File: src/rtl/apb_arb_pkg.sv
// rtl/apb_arb_pkg.sv - state encoding and default sizes shared by the APB request arbiter
package apb_arb_pkg;

    localparam int DEF_DATA_WIDTH  = 8;
    localparam int DEF_ADDR_WIDTH  = 10;
    localparam int DEF_TIMEOUT_CYC = 16;

    typedef enum logic [1:0] {
        IDLE   = 2'd0,
        SETUP  = 2'd1,
        ACCESS = 2'd2,
        DONE   = 2'd3
    } arb_state_t;

endpackage

File: src/rtl/apb_rr_pick.sv
// rtl/apb_rr_pick.sv - two-way round-robin pick, one-hot grant
module apb_rr_pick (
    input  logic [1:0] req,
    input  logic       ptr,
    output logic [1:0] grant
);

    // ptr only matters when both requesters contend
    always_comb begin
        grant = 2'b00;
        case (req)
            2'b01:   grant = 2'b01;
            2'b10:   grant = 2'b10;
            2'b11:   grant = ptr ? 2'b10 : 2'b01;
            default: grant = 2'b00;
        endcase
    end

endmodule

File: src/rtl/apb_req_arbiter.sv
// rtl/apb_req_arbiter.sv - two-requester APB manager with round-robin arbitration and wait timeout
module apb_req_arbiter
    import apb_arb_pkg::*;
#(
    parameter int DATA_WIDTH  = DEF_DATA_WIDTH,
    parameter int ADDR_WIDTH  = DEF_ADDR_WIDTH,
    parameter int TIMEOUT_CYC = DEF_TIMEOUT_CYC
) (
    input  logic                  PCLK,
    input  logic                  PRESET,
    input  logic [1:0]            req_i,
    input  logic [1:0]            wr_i,
    input  logic [ADDR_WIDTH-1:0] addr0_i,
    input  logic [ADDR_WIDTH-1:0] addr1_i,
    input  logic [DATA_WIDTH-1:0] wdata0_i,
    input  logic [DATA_WIDTH-1:0] wdata1_i,
    output logic [1:0]            done_o,
    output logic [1:0]            err_o,
    output logic [DATA_WIDTH-1:0] rdata_o,
    output logic [ADDR_WIDTH-1:0] PADDR,
    output logic [DATA_WIDTH-1:0] PWDATA,
    output logic                  PWRITE,
    output logic                  PSELx,
    output logic                  PENABLE,
    input  logic [DATA_WIDTH-1:0] PRDATA,
    input  logic                  PREADY
);

    localparam int               CNT_W    = $clog2(TIMEOUT_CYC + 1);
    localparam logic [CNT_W-1:0] CNT_LAST = CNT_W'(TIMEOUT_CYC - 1);

    arb_state_t       state;
    logic             ptr;
    logic [1:0]       win;
    logic [CNT_W-1:0] wait_cnt;
    logic [1:0]       grant;

    apb_rr_pick u_pick (
        .req   (req_i),
        .ptr   (ptr),
        .grant (grant)
    );

    always_ff @(posedge PCLK) begin
        if (PRESET) begin
            state    <= IDLE;
            ptr      <= 1'b0;
            win      <= 2'b00;
            wait_cnt <= '0;
            PSELx    <= 1'b0;
            PENABLE  <= 1'b0;
            PWRITE   <= 1'b0;
            PADDR    <= '0;
            PWDATA   <= '0;
            rdata_o  <= '0;
            done_o   <= 2'b00;
            err_o    <= 2'b00;
        end else begin
            done_o <= 2'b00;
            err_o  <= 2'b00;
            case (state)
                IDLE: begin
                    if (grant != 2'b00) begin
                        // operands are captured once here; later requester changes never reach the bus
                        win     <= grant;
                        PSELx   <= 1'b1;
                        PENABLE <= 1'b0;
                        if (grant[1]) begin
                            PADDR  <= addr1_i;
                            PWDATA <= wdata1_i;
                            PWRITE <= wr_i[1];
                        end else begin
                            PADDR  <= addr0_i;
                            PWDATA <= wdata0_i;
                            PWRITE <= wr_i[0];
                        end
                        state <= SETUP;
                    end
                end
                SETUP: begin
                    PENABLE  <= 1'b1;
                    wait_cnt <= '0;
                    state    <= ACCESS;
                end
                ACCESS: begin
                    if (PREADY) begin
                        PSELx   <= 1'b0;
                        PENABLE <= 1'b0;
                        done_o  <= win;
                        if (!PWRITE) begin
                            rdata_o <= PRDATA;
                        end
                        ptr   <= ~ptr;
                        state <= DONE;
                    end else if (wait_cnt == CNT_LAST) begin
                        // this wait cycle brings the count to the limit: abort straight to IDLE
                        PSELx    <= 1'b0;
                        PENABLE  <= 1'b0;
                        err_o    <= win;
                        ptr      <= ~ptr;
                        wait_cnt <= wait_cnt + 1'b1;
                        state    <= IDLE;
                    end else begin
                        wait_cnt <= wait_cnt + 1'b1;
                    end
                end
                DONE: begin
                    state <= IDLE;
                end
                default: begin
                    state <= IDLE;
                end
            endcase
        end
    end

endmodule

File: config.mk
export PLATFORM = asap7
export DESIGN_NAME = apb_req_arbiter
export DESIGN_NICKNAME = d
export VERILOG_FILES = /design/src/rtl/apb_arb_pkg.sv /design/src/rtl/apb_rr_pick.sv /design/src/rtl/apb_req_arbiter.sv
export SDC_FILE = /design/constraint.sdc
export NUM_CORES = 1
export LEC_CHECK = 0
export ABC_CLOCK_PERIOD_IN_PS = 400
export BUFFER_PORTS_ARGS = -buffer_cell BUFx3_ASAP7_75t_R
export CORE_ASPECT_RATIO = 0.75
export CORE_MARGIN = 1.5
export CORE_UTILIZATION = 40
export CORNER = BC
export DETAILED_ROUTE_END_ITERATION = 8
export PLACE_DENSITY_LB_ADDON = 0.2
export SLEW_MARGIN = 20
export SYNTH_ARGS = -nofsm -noshare
export SYNTH_HDL_FRONTEND = slang
export SYNTH_HIERARCHICAL = 1
export SYNTH_MINIMUM_KEEP_SIZE = 0
export SYNTH_SLANG_ARGS = --single-unit
File: constraint.sdc
# times in ps, capacitances in fF
create_clock -name PCLK -period 400 [get_ports PCLK]
set_input_delay 0 -clock PCLK [delete_from_list [all_inputs] [get_ports PCLK]]
set_output_delay 0 -clock PCLK [all_outputs]
set_load 2 [all_outputs]
==> flow_summary.yaml, run 1 <==
run_status:
  outcome: "complete, no violations"
pwr:
  power.total_uw: 443
  power.static_leakage_nw: 28.1
  power-per-cell-area_mw_per_mm2: 9260
  irDropWorstVdd_mv: 2.73
hold_path:
  timing.hold.worst_path_depth: 5
  worst_hold_startpoint: "PREADY"
  min_path_type: "input pin to register"
  hold_path_end: "wait_cnt[1]$_SDFFE_PP0P_"
cells_and_area:
  drive_gt1_share_pct: 55.6
  multi_input_gate_area_in_the_final_layout_um2: 14.7
  post-route-util_pct: 62.0
  finalNetCount: 491
  filler_cell_count: 421
  register_area_um2: 12.5
  final_design_area_no_fill_um2: 47.8
  num_antenna_cells: 0
  areaGrowthSynthToFinish_pct: 51.2
  instances_no_fill: 497
timing:
  final.hold.worst_slack_ps: 3.56
  finalMaxSlewViolations: 0
  fmax_mhz: 3770
  period_share_pct: 66.4
  setup-violations-final: 0
  max-slew-margin-rel_pct: 54.5
  totalNegativeSetupSlack_ps: 0
  post-route-worst-setup-slack_ps: 134
  grt_setup_unrepaired: "false"
  tightestPinTransition_ps: 146
  final_hold_viol_count: 0
  finalCriticalPeriod_ps: 266
  finalClockSkew_ps: 3.71
setup_path:
  endpoint_kind_of_the_worst_setup_timing_path: "register"
  crit_required_ps: 442
  timing_worst_setup_path_type: "register to register"
  critical_path.max_fanout: 43
  worstReg2RegStart: "ptr$_SDFFE_PP0P_"
  reg2reg_to: "PWDATA[3]$_SDFFE_PP0P_"
  rrSetupSlack_ps: 134
  cp-start-kind: "register"
  timing.critical_path.arrival_ps: 307
  timing.reg2reg.worst_path_depth: 5
place:
  portBuffers: 83
  dp_hpwl_um: 490
  placed_cells: 379
  total_cell_area_at_the_placement_stage_um2: 39.0
  gp_weighted_congestion: 0.520
  preCtsSetupSlack_ps: 148
yosys:
  synth_compound_gate_area_share_pct: 29.8
  postSynthRegisterBits: 43
  ys_seq_area_share_pct: 39.6
  post_synth.cell_area_avg_um2: 0.124
  yosys.area_share.adder_pct: 0
  synth_simple_gate_area_share_pct: 16.6
  netlist-cell-type-count: 22
  synth_xor_xnor_area_share_pct: 0
  synthesis.nets: 306
  synth_comb_area_leader: "compound AO/OA/AOI/OAI gates"
  netlist_area_before_placement_um2: 31.6
  async_flop_share_pct: 0
  synth_ff_type: "DFFHQNx1"
  post_synth_inst_count: 255
  synth-warning-count: 33
cts:
  ctsRootBufferMaster: "BUFx2"
  clock_insertion_delay_at_the_later_pin_of_the_skew_report_ps: 40
  clock_tree_from_tritoncts: "done"
  clock_transition_at_the_registers_of_the_reported_paths_ps: 29
  postCtsResizedCells: 0
  h-tree-depth: 2
  tritoncts.num_buffers: 5
  cts.repair_timing.setup_buffer_count: 0
  postCtsHoldBufs: 104
  clock_path_buffers: 2
  clock_sinks: 43
floorplanning:
  die_area_um2: 142
  fp.dieW_um: 13.3
  initial_core_utilization_pct: 41.0
  fp.dieH_um: 10.7
  coreArea_um2: 77.2
  floorplan.io_pins: 84
  std_cell_rows: 28
global_route:
  overall_track_demand_over_capacity_in_global_routing_pct: 6.63
  grt.overflow.total: 0
  grt_first_pass_wirelength_mm: 1.24
  first_global_vias: 2813
  grt_max_degree: 44
routing:
  detail-route-antenna-nets: 0
  drt-total-wl_um: 752
  wl_per_cell_um: 1.51
  post_drt_via_cell_ratio: 5.67
  first_pass_iters: 2
  num_vias: 2816
  drt_first_iter_violations: 82
  remaining_drcs: 0
run:
  drv_cap: 0
==> critical path, cell delays in order (launching register included) <==
cell	delay (ps)
DFFHQNx1	48
INVx1	13
OA21x2	61
OAI21x1	84
AOI211x1	34
BUFx2	22
==> how the worst max path moves through the flow <==
stage / startpoint / to / slack (ps) / depth (start not counted)
5_1_grt: ptr$_SDFFE_PP0P_ / PWDATA[2]$_SDFFE_PP0P_ / 121 / 5
3_3_place_gp: ptr$_SDFFE_PP0P_ / PADDR[2]$_SDFFE_PP0P_ / 151 / 4
6_report: ptr$_SDFFE_PP0P_ / PWDATA[3]$_SDFFE_PP0P_ / 134 / 5
3_5_place_dp: ptr$_SDFFE_PP0P_ / PWDATA[7]$_SDFFE_PP0P_ / 148 / 4
2_1_floorplan: ptr$_SDFFE_PP0P_ / PADDR[0]$_SDFFE_PP0P_ / 226 / 6
4_1_cts: ptr$_SDFFE_PP0P_ / PWRITE$_SDFFE_PP0P_ / 135 / 5
==> cells by family after synthesis <==
group / after synthesis
AOI/OAI and AO/OA: 73
buffers and inverters: 81
DFF: 43
and+or+nand+nor: 58
==> flip-flops by register name (all words and copies together), names as in the netlist <==
register and cells:
win 2, state 2, wait_cnt 5, ptr 1
done_o 2, err_o 2, PWDATA 8, rdata_o 8
PENABLE 1, PSELx 1, PWRITE 1, PADDR 10
==> layer usage <==
layer	share of wire, %	routed length, µm	track usage [%]	vias to the layer above
M1	-	-	-	1205
M2	39	292	13.4	1418
M3	46	344	13.1	149
M4	10	76	3.34	44
M5	5.2	39	2.52	0
M6	0	0	0	0
M7	0	0	0	-
==> report_power, final <==
part / total, mW / switching (mW) / internal (mW)
logic: 0.150 / 0.0640 / 0.0855
registers: 0.198 / 0.0130 / 0.185
clock network: 0.0952 / 0.0539 / 0.0414
==> cell type report <==
class                   instances  share of cell area (%)
clock buffers                   7                    1.49
clock inverters                 1                   0.152
inverters                      66                    6.10
multi-input cells             131                    30.7
flip-flops and latches         43                    26.2
well taps                      56                    3.41
repair buffers                193                    32.0
==> placed cells by master (no fill, tap or decap) <==
cell type,netlist,final
AND2x2,1,1
OR3x1,5,5
AOI21x1,4,4
BUFx3,1,83
BUFx2,8,115
AND4x1,1,1
AND3x1,8,8
BUFx4f,1,1
AO21x1,6,6
OA21x2,10,10
OR4x1,5,5
AND5x1,1,1
AND2x4,1,1
OA211x2,30,30
OAI21x1,2,2
INVx1,64,64
AOI211x1,21,21
NAND2x1,33,33
NOR2x1,3,3
BUFx12,0,1
INVx3,0,1
INVx2,2,2
DFFHQNx1,43,43
==> synth_stat cells (5+ instances only) <==
cell type | number | area share [%]
INVx1 | 64 | 8.8
DFFHQNx1 | 43 | 40
NAND2x1 | 33 | 9.1
OA211x2 | 30 | 11
AOI211x1 | 21 | 12
OA21x2 | 10 | 3.2
AND3x1 | 8 | 2.2
BUFx2 | 8 | 1.8
AO21x1 | 6 | 1.7
BUFx6f | 5 | 2.3
OR3x1 | 5 | 1.4
OR4x1 | 5 | 1.6
No activity file was read; power rests on OpenSTA's default activity.
==> run 2, diff against run 1 <==
--- a/config.mk
+++ b/config.mk
@@ -5,7 +5,7 @@
 export SDC_FILE = /design/constraint.sdc
 export NUM_CORES = 1
 export LEC_CHECK = 0
-export ABC_CLOCK_PERIOD_IN_PS = 400
+export ABC_CLOCK_PERIOD_IN_PS = 260
 export BUFFER_PORTS_ARGS = -buffer_cell BUFx3_ASAP7_75t_R
 export CORE_ASPECT_RATIO = 0.75
 export CORE_MARGIN = 1.5
==> constraint.sdc (replaced) <==
# times in ps, capacitances in fF
create_clock -name PCLK -period 260 [get_ports PCLK]
set_input_delay 0 -clock PCLK [delete_from_list [all_inputs] [get_ports PCLK]]
set_output_delay 0 -clock PCLK [all_outputs]
set_load 2 [all_outputs]
==> run 2 against run 1 <==
Register-to-register slack worse by 110 ps. Clock-buffer cell count up 1. Global-route usage about the same. Setup slack worse by 110 ps. Maximum frequency up 13%. Clock skew up 0.056 ps. Non-clock buffer count down 4. Die area unchanged. Cell area unchanged. Flip-flop and latch count unchanged. Sequential power up 54%. Critical endpoint is now PADDR[3]$_SDFFE_PP0P_. Largest power group unchanged.
==> flow_summary.yaml, run 2 (synthesis results as in run 1) <==
timing:
  tightestPinTransition_ps: 144
  final_hold_viol_count: 0
  finalMaxSlewViolations: 0
  period_share_pct: 90.2
  finalCriticalPeriod_ps: 234
  setup-violations-final: 0
  fmax_mhz: 4270
  finalClockSkew_ps: 3.76
  max-slew-margin-rel_pct: 55.1
  totalNegativeSetupSlack_ps: 0
  grt_setup_unrepaired: "false"
setup_path:
  crit_required_ps: 293
  critical_path.max_fanout: 26
  critical_path.slowest_cell: "DFFHQNx1"
  crit_chain: "INVx1 > OA21x2 > BUFx3 > NAND2x1 > OA211x2 > BUFx2 > AOI211x1 > BUFx2"
  cp_slowest_stage_delay_ps: 48
  cpMostUsedCell: "BUFx2"
  timing_worst_setup_path_type: "register to register"
  timing.critical_path.arrival_ps: 268
  cp-start-kind: "register"
  endpoint_kind_of_the_worst_setup_timing_path: "register"
cts:
  ctsRootBufferMaster: "BUFx2"
  postCtsHoldBufs: 103
  clock_sinks: 43
  tritoncts.num_buffers: 5
  clock_path_buffers: 2
  clock_insertion_delay_at_the_later_pin_of_the_skew_report_ps: 41
  clock_transition_at_the_registers_of_the_reported_paths_ps: 31
  postCtsResizedCells: 0
  clock_tree_from_tritoncts: "done"
  h-tree-depth: 2
  cts.repair_timing.setup_buffer_count: 0
pwr:
  irDropWorstVdd_mv: 4.49
  power.total_uw: 721
  power-per-cell-area_mw_per_mm2: 15100
  power.static_leakage_nw: 28.1
cells_and_area:
  mostFrequentLayoutCells: "BUFx2, BUFx3, INVx1"
  flip_flop_count_of_the_largest_register_after_layout: 10
  layout_top_registers: "PADDR x10, PWDATA x8, rdata_o x8"
  areaGrowthSynthToFinish_pct: 51.2
  num_antenna_cells: 0
  final_design_area_no_fill_um2: 47.8
  filler_cell_count: 419
  largest_register: "PADDR"
  drive_gt1_share_pct: 55.1
  finalNetCount: 487
  most_common_library_cell_in_the_layout_ignoring_fill_and_taps: "BUFx2"
  post-route-util_pct: 62.0
place:
  portBuffers: 83
  dp_hpwl_um: 496
  total_cell_area_at_the_placement_stage_um2: 39.1
  gp_weighted_congestion: 0.514
run:
  drv_cap: 0
floorplanning:
  initial_core_utilization_pct: 41.0
  fp.dieH_um: 10.7
  fp.dieW_um: 13.3
  std_cell_rows: 28
  floorplan.io_pins: 84
  die_area_um2: 142
  coreArea_um2: 77.2
routing:
  drt_first_iter_violations: 47
  drt-total-wl_um: 762
  num_vias: 2843
  detail-route-antenna-nets: 0
  first_pass_iters: 2
  remaining_drcs: 0
  wl_per_cell_um: 1.55
  post_drt_via_cell_ratio: 5.77
global_route:
  grt_first_pass_wirelength_mm: 1.24
  grt.overflow.total: 0
  first_global_vias: 2815
  overall_track_demand_over_capacity_in_global_routing_pct: 6.63
  grt_max_degree: 27
hold_path:
  min_path_type: "input pin to register"
run_status:
  outcome: "complete, no violations"
-- run 2: cell types whose count changed in the layout (fill, tap and decap cells not counted), sizes merged --
cell  delta
BUF      -3
INV      -1
-- run 2: layer usage --
layer / wire length (µm) / share of wire [%] / vias up / global-route usage [%]
M5: 42 / 5.5 / 0 / 2.31
M1: - / - / 1197 / -
M2: 289 / 38 / 1449 / 13.1
M7: 0 / 0 / - / 0
M3: 343 / 45 / 153 / 13.1
M6: 0 / 0 / 0 / 0
M4: 87 / 11 / 44 / 3.79
-- run 2: stage by stage --
step           setup WS (ps)  cells  hold slack, ps
4_1_cts                 31.0    491           -1.09
3_5_place_dp            50.0    380            21.7
3_3_place_gp            52.9    380            21.6
6_report                25.6    493           0.628
5_1_grt                 19.5    493          0.0454
2_1_floorplan           85.9    255            11.1
-- run 2: power by group --
| part | total [mW] | switching (mW) | internal, mW |
|---|---|---|---|
| Clock | 0.188 | 0.0840 | 0.104 |
| Combinational | 0.228 | 0.0984 | 0.130 |
| Sequential | 0.304 | 0.0197 | 0.285 |
-- run 2: final timing paths --
| check | startpoint | end | slack [ps] | depth (start not counted) |
|---|---|---|---|---|
| setup / recovery | ptr$_SDFFE_PP0P_ | PADDR[3]$_SDFFE_PP0P_ | 26 | 8 |
| hold / removal | PRESET | err_o[1]$_SDFF_PP0_ | 0.6 | 4 |
| setup reg to reg | ptr$_SDFFE_PP0P_ | PADDR[3]$_SDFFE_PP0P_ | 26 | 8 |
| hold reg to reg | win[1]$_SDFFE_PP0P_ | done_o[1]$_SDFF_PP0_ | 41 | 1 |
-- run 2: critical path: cells and delay by family (launching register included) --
family | cells | cell delay [ps]
buffers and inverters | 4 | 84
AOI/OAI and AO/OA | 3 | 76
DFF | 1 | 48
and+or+nand+nor | 1 | 9
-- run 2: cell type report --
| type | instances | area [µm²] | area share [%] |
|---|---|---|---|
| timing repair buffer | 189 | 15.0 | 31.4 |
| multi-input combinational | 131 | 14.7 | 30.7 |
| sequential | 43 | 12.5 | 26.2 |
| inverter | 66 | 2.92 | 6.10 |
| tap | 56 | 1.63 | 3.41 |
| clock buffer | 8 | 1.06 | 2.23 |
==> run 3, diff against run 2 <==
--- a/config.mk
+++ b/config.mk
@@ -5,7 +5,7 @@
 export SDC_FILE = /design/constraint.sdc
 export NUM_CORES = 1
 export LEC_CHECK = 0
-export ABC_CLOCK_PERIOD_IN_PS = 260
+export ABC_CLOCK_PERIOD_IN_PS = 280
 export BUFFER_PORTS_ARGS = -buffer_cell BUFx3_ASAP7_75t_R
 export CORE_ASPECT_RATIO = 0.75
 export CORE_MARGIN = 1.5
==> constraint.sdc (replaced) <==
# times in ps, capacitances in fF
create_clock -name PCLK -period 280 [get_ports PCLK]
set_input_delay 0 -clock PCLK [delete_from_list [all_inputs] [get_ports PCLK]]
set_output_delay 0 -clock PCLK [all_outputs]
set_load 2 [all_outputs]
==> run 3 against run 2 <==
Hold slack improved by 0.16 ps. Clock skew increased by 1.3 ps. Sequential power shrank 6.9%. Power is 12% lower. Global-route usage is 0.14 points higher. Non-clock buffer count up 2. Largest cell class unchanged. Largest power group unchanged. Highest routed layer unchanged.
==> flow_summary.yaml, run 3 (synthesis results as in run 1) <==
timing:
  grt_setup_unrepaired: "false"
  finalClockSkew_ps: 5.07
  final_hold_viol_count: 0
  fmax_mhz: 4280
  max-slew-margin-rel_pct: 54.7
  tightestPinTransition_ps: 145
  finalMaxSlewViolations: 0
  final.hold.worst_slack_ps: 0.785
  period_share_pct: 83.4
  setup-violations-final: 0
  finalCriticalPeriod_ps: 233
  totalNegativeSetupSlack_ps: 0
global_route:
  first_global_vias: 2833
  grt.overflow.total: 0
  overall_track_demand_over_capacity_in_global_routing_pct: 6.77
  grt_first_pass_wirelength_mm: 1.27
  grt_max_degree: 27
cells_and_area:
  areaGrowthSynthToFinish_pct: 50.7
  num_antenna_cells: 0
  instances_no_fill: 495
  most_common_library_cell_in_the_layout_ignoring_fill_and_taps: "BUFx2"
  layout_top_registers: "PADDR x10, PWDATA x8, rdata_o x8"
  drive_gt1_share_pct: 55.4
  final_design_area_no_fill_um2: 47.7
  mostFrequentLayoutCells: "BUFx2, BUFx3, INVx1"
  flip_flop_count_of_the_largest_register_after_layout: 10
  finalNetCount: 489
  largest_register: "PADDR"
hold_path:
  hold_path_end: "rdata_o[3]$_SDFFE_PP0P_"
  timing.hold.worst_path_depth: 4
  min_path_type: "input pin to register"
  worst_hold_startpoint: "PRDATA[3]"
floorplanning:
  std_cell_rows: 28
  fp.dieW_um: 13.3
  die_area_um2: 142
  initial_core_utilization_pct: 41.0
  coreArea_um2: 77.2
  fp.dieH_um: 10.7
  floorplan.io_pins: 84
pwr:
  irDropWorstVdd_mv: 4.78
  power.static_leakage_nw: 28.0
  power-per-cell-area_mw_per_mm2: 13300
  power.total_uw: 636
routing:
  first_pass_iters: 2
  num_vias: 2861
  drt-total-wl_um: 762
  wl_m3_um: 340
  remaining_drcs: 0
  m4WireLength_um: 85
  detail-route-antenna-nets: 0
  post_drt_via_cell_ratio: 5.78
  wl_per_cell_um: 1.54
  drt_first_iter_violations: 66
  m2_wire_length_um: 298
cts:
  ctsRootBufferMaster: "BUFx2"
  clock_sinks: 43
  postCtsResizedCells: 0
  tritoncts.num_buffers: 5
  clock_transition_at_the_registers_of_the_reported_paths_ps: 33
  clock_tree_from_tritoncts: "done"
  clock_insertion_delay_at_the_later_pin_of_the_skew_report_ps: 42
  h-tree-depth: 2
  clock_path_buffers: 2
setup_path:
  crit_chain: "INVx1 > OA21x2 > BUFx3 > NAND2x1 > OA211x2 > BUFx2 > AOI211x1 > BUFx2"
  worstSetupStartpoint: "ptr$_SDFFE_PP0P_"
  reg2reg_to: "PWDATA[7]$_SDFFE_PP0P_"
  endpoint_kind_of_the_worst_setup_timing_path: "register"
  timing.critical_path.arrival_ps: 267
  cp_slowest_stage_delay_ps: 48
  cp-start-kind: "register"
  critical_path.slowest_cell: "DFFHQNx1"
  crit_required_ps: 313
  critical_path.max_fanout: 26
  timing_worst_setup_path_type: "register to register"
  worstReg2RegStart: "ptr$_SDFFE_PP0P_"
  cpMostUsedCell: "BUFx2"
  timing.reg2reg.worst_path_depth: 8
  rrSetupSlack_ps: 47
place:
  placed_cells: 380
  gp_weighted_congestion: 0.514
  total_cell_area_at_the_placement_stage_um2: 39.1
  dp_hpwl_um: 504
  portBuffers: 83
run_status:
  outcome: "complete, no violations"
run:
  drv_cap: 0
-- run 3: area by class of cell --
cell class | instances | area [µm²]
fill | 423 | 29.5
timing repair buffer | 191 | 15.1
multi-input combinational | 131 | 14.7
sequential | 43 | 12.5
inverter | 66 | 2.92
tap | 56 | 1.63
clock buffer | 7 | 0.714
clock inverter | 1 | 0.0729
-- run 3: worst max-delay path: cells and delay by family (launching register included) --
kind	cells	cell delay [ps]
buffers and inverters	4	84
flip-flops	1	48
AND/OR/NAND/NOR	1	9
AO/OA/AOI/OAI	3	76
-- run 3: stage by stage --
step | utilization (%) | setup WS [ps]
final | 61.8 | 46.6
after global routing | 61.8 | 39.7
after CTS | 61.3 | 50.4
after detailed placement | 50.7 | 69.9
after global placement | 50.7 | 73.0
after floorplan | - | 106
-- run 3: worst max-delay path by stage --
stage                              to
6_report       PWDATA[7]$_SDFFE_PP0P_
5_1_grt        PWDATA[7]$_SDFFE_PP0P_
4_1_cts        PWDATA[7]$_SDFFE_PP0P_
3_5_place_dp    PADDR[1]$_SDFFE_PP0P_
3_3_place_gp    PADDR[2]$_SDFFE_PP0P_
2_1_floorplan   PADDR[0]$_SDFFE_PP0P_
-- run 3: where the power goes --
group          internal (mW)  switching (mW)  total [mW]
clock network         0.0592          0.0812       0.140
logic                  0.121          0.0913       0.212
registers              0.264          0.0185       0.283
-- run 3: per-layer routing --
metal	share of wire, %	global-route usage (%)
M7	0	0
M3	45	12.9
M4	11	3.92
M2	39	13.9
M5	4.9	2.37
M6	0	0
-- run 3: repair_timing --
action                    4_1_cts  5_1_grt
hold buffers                  102        5
hold endpoints to repair       36        8
setup buffers                   0        0
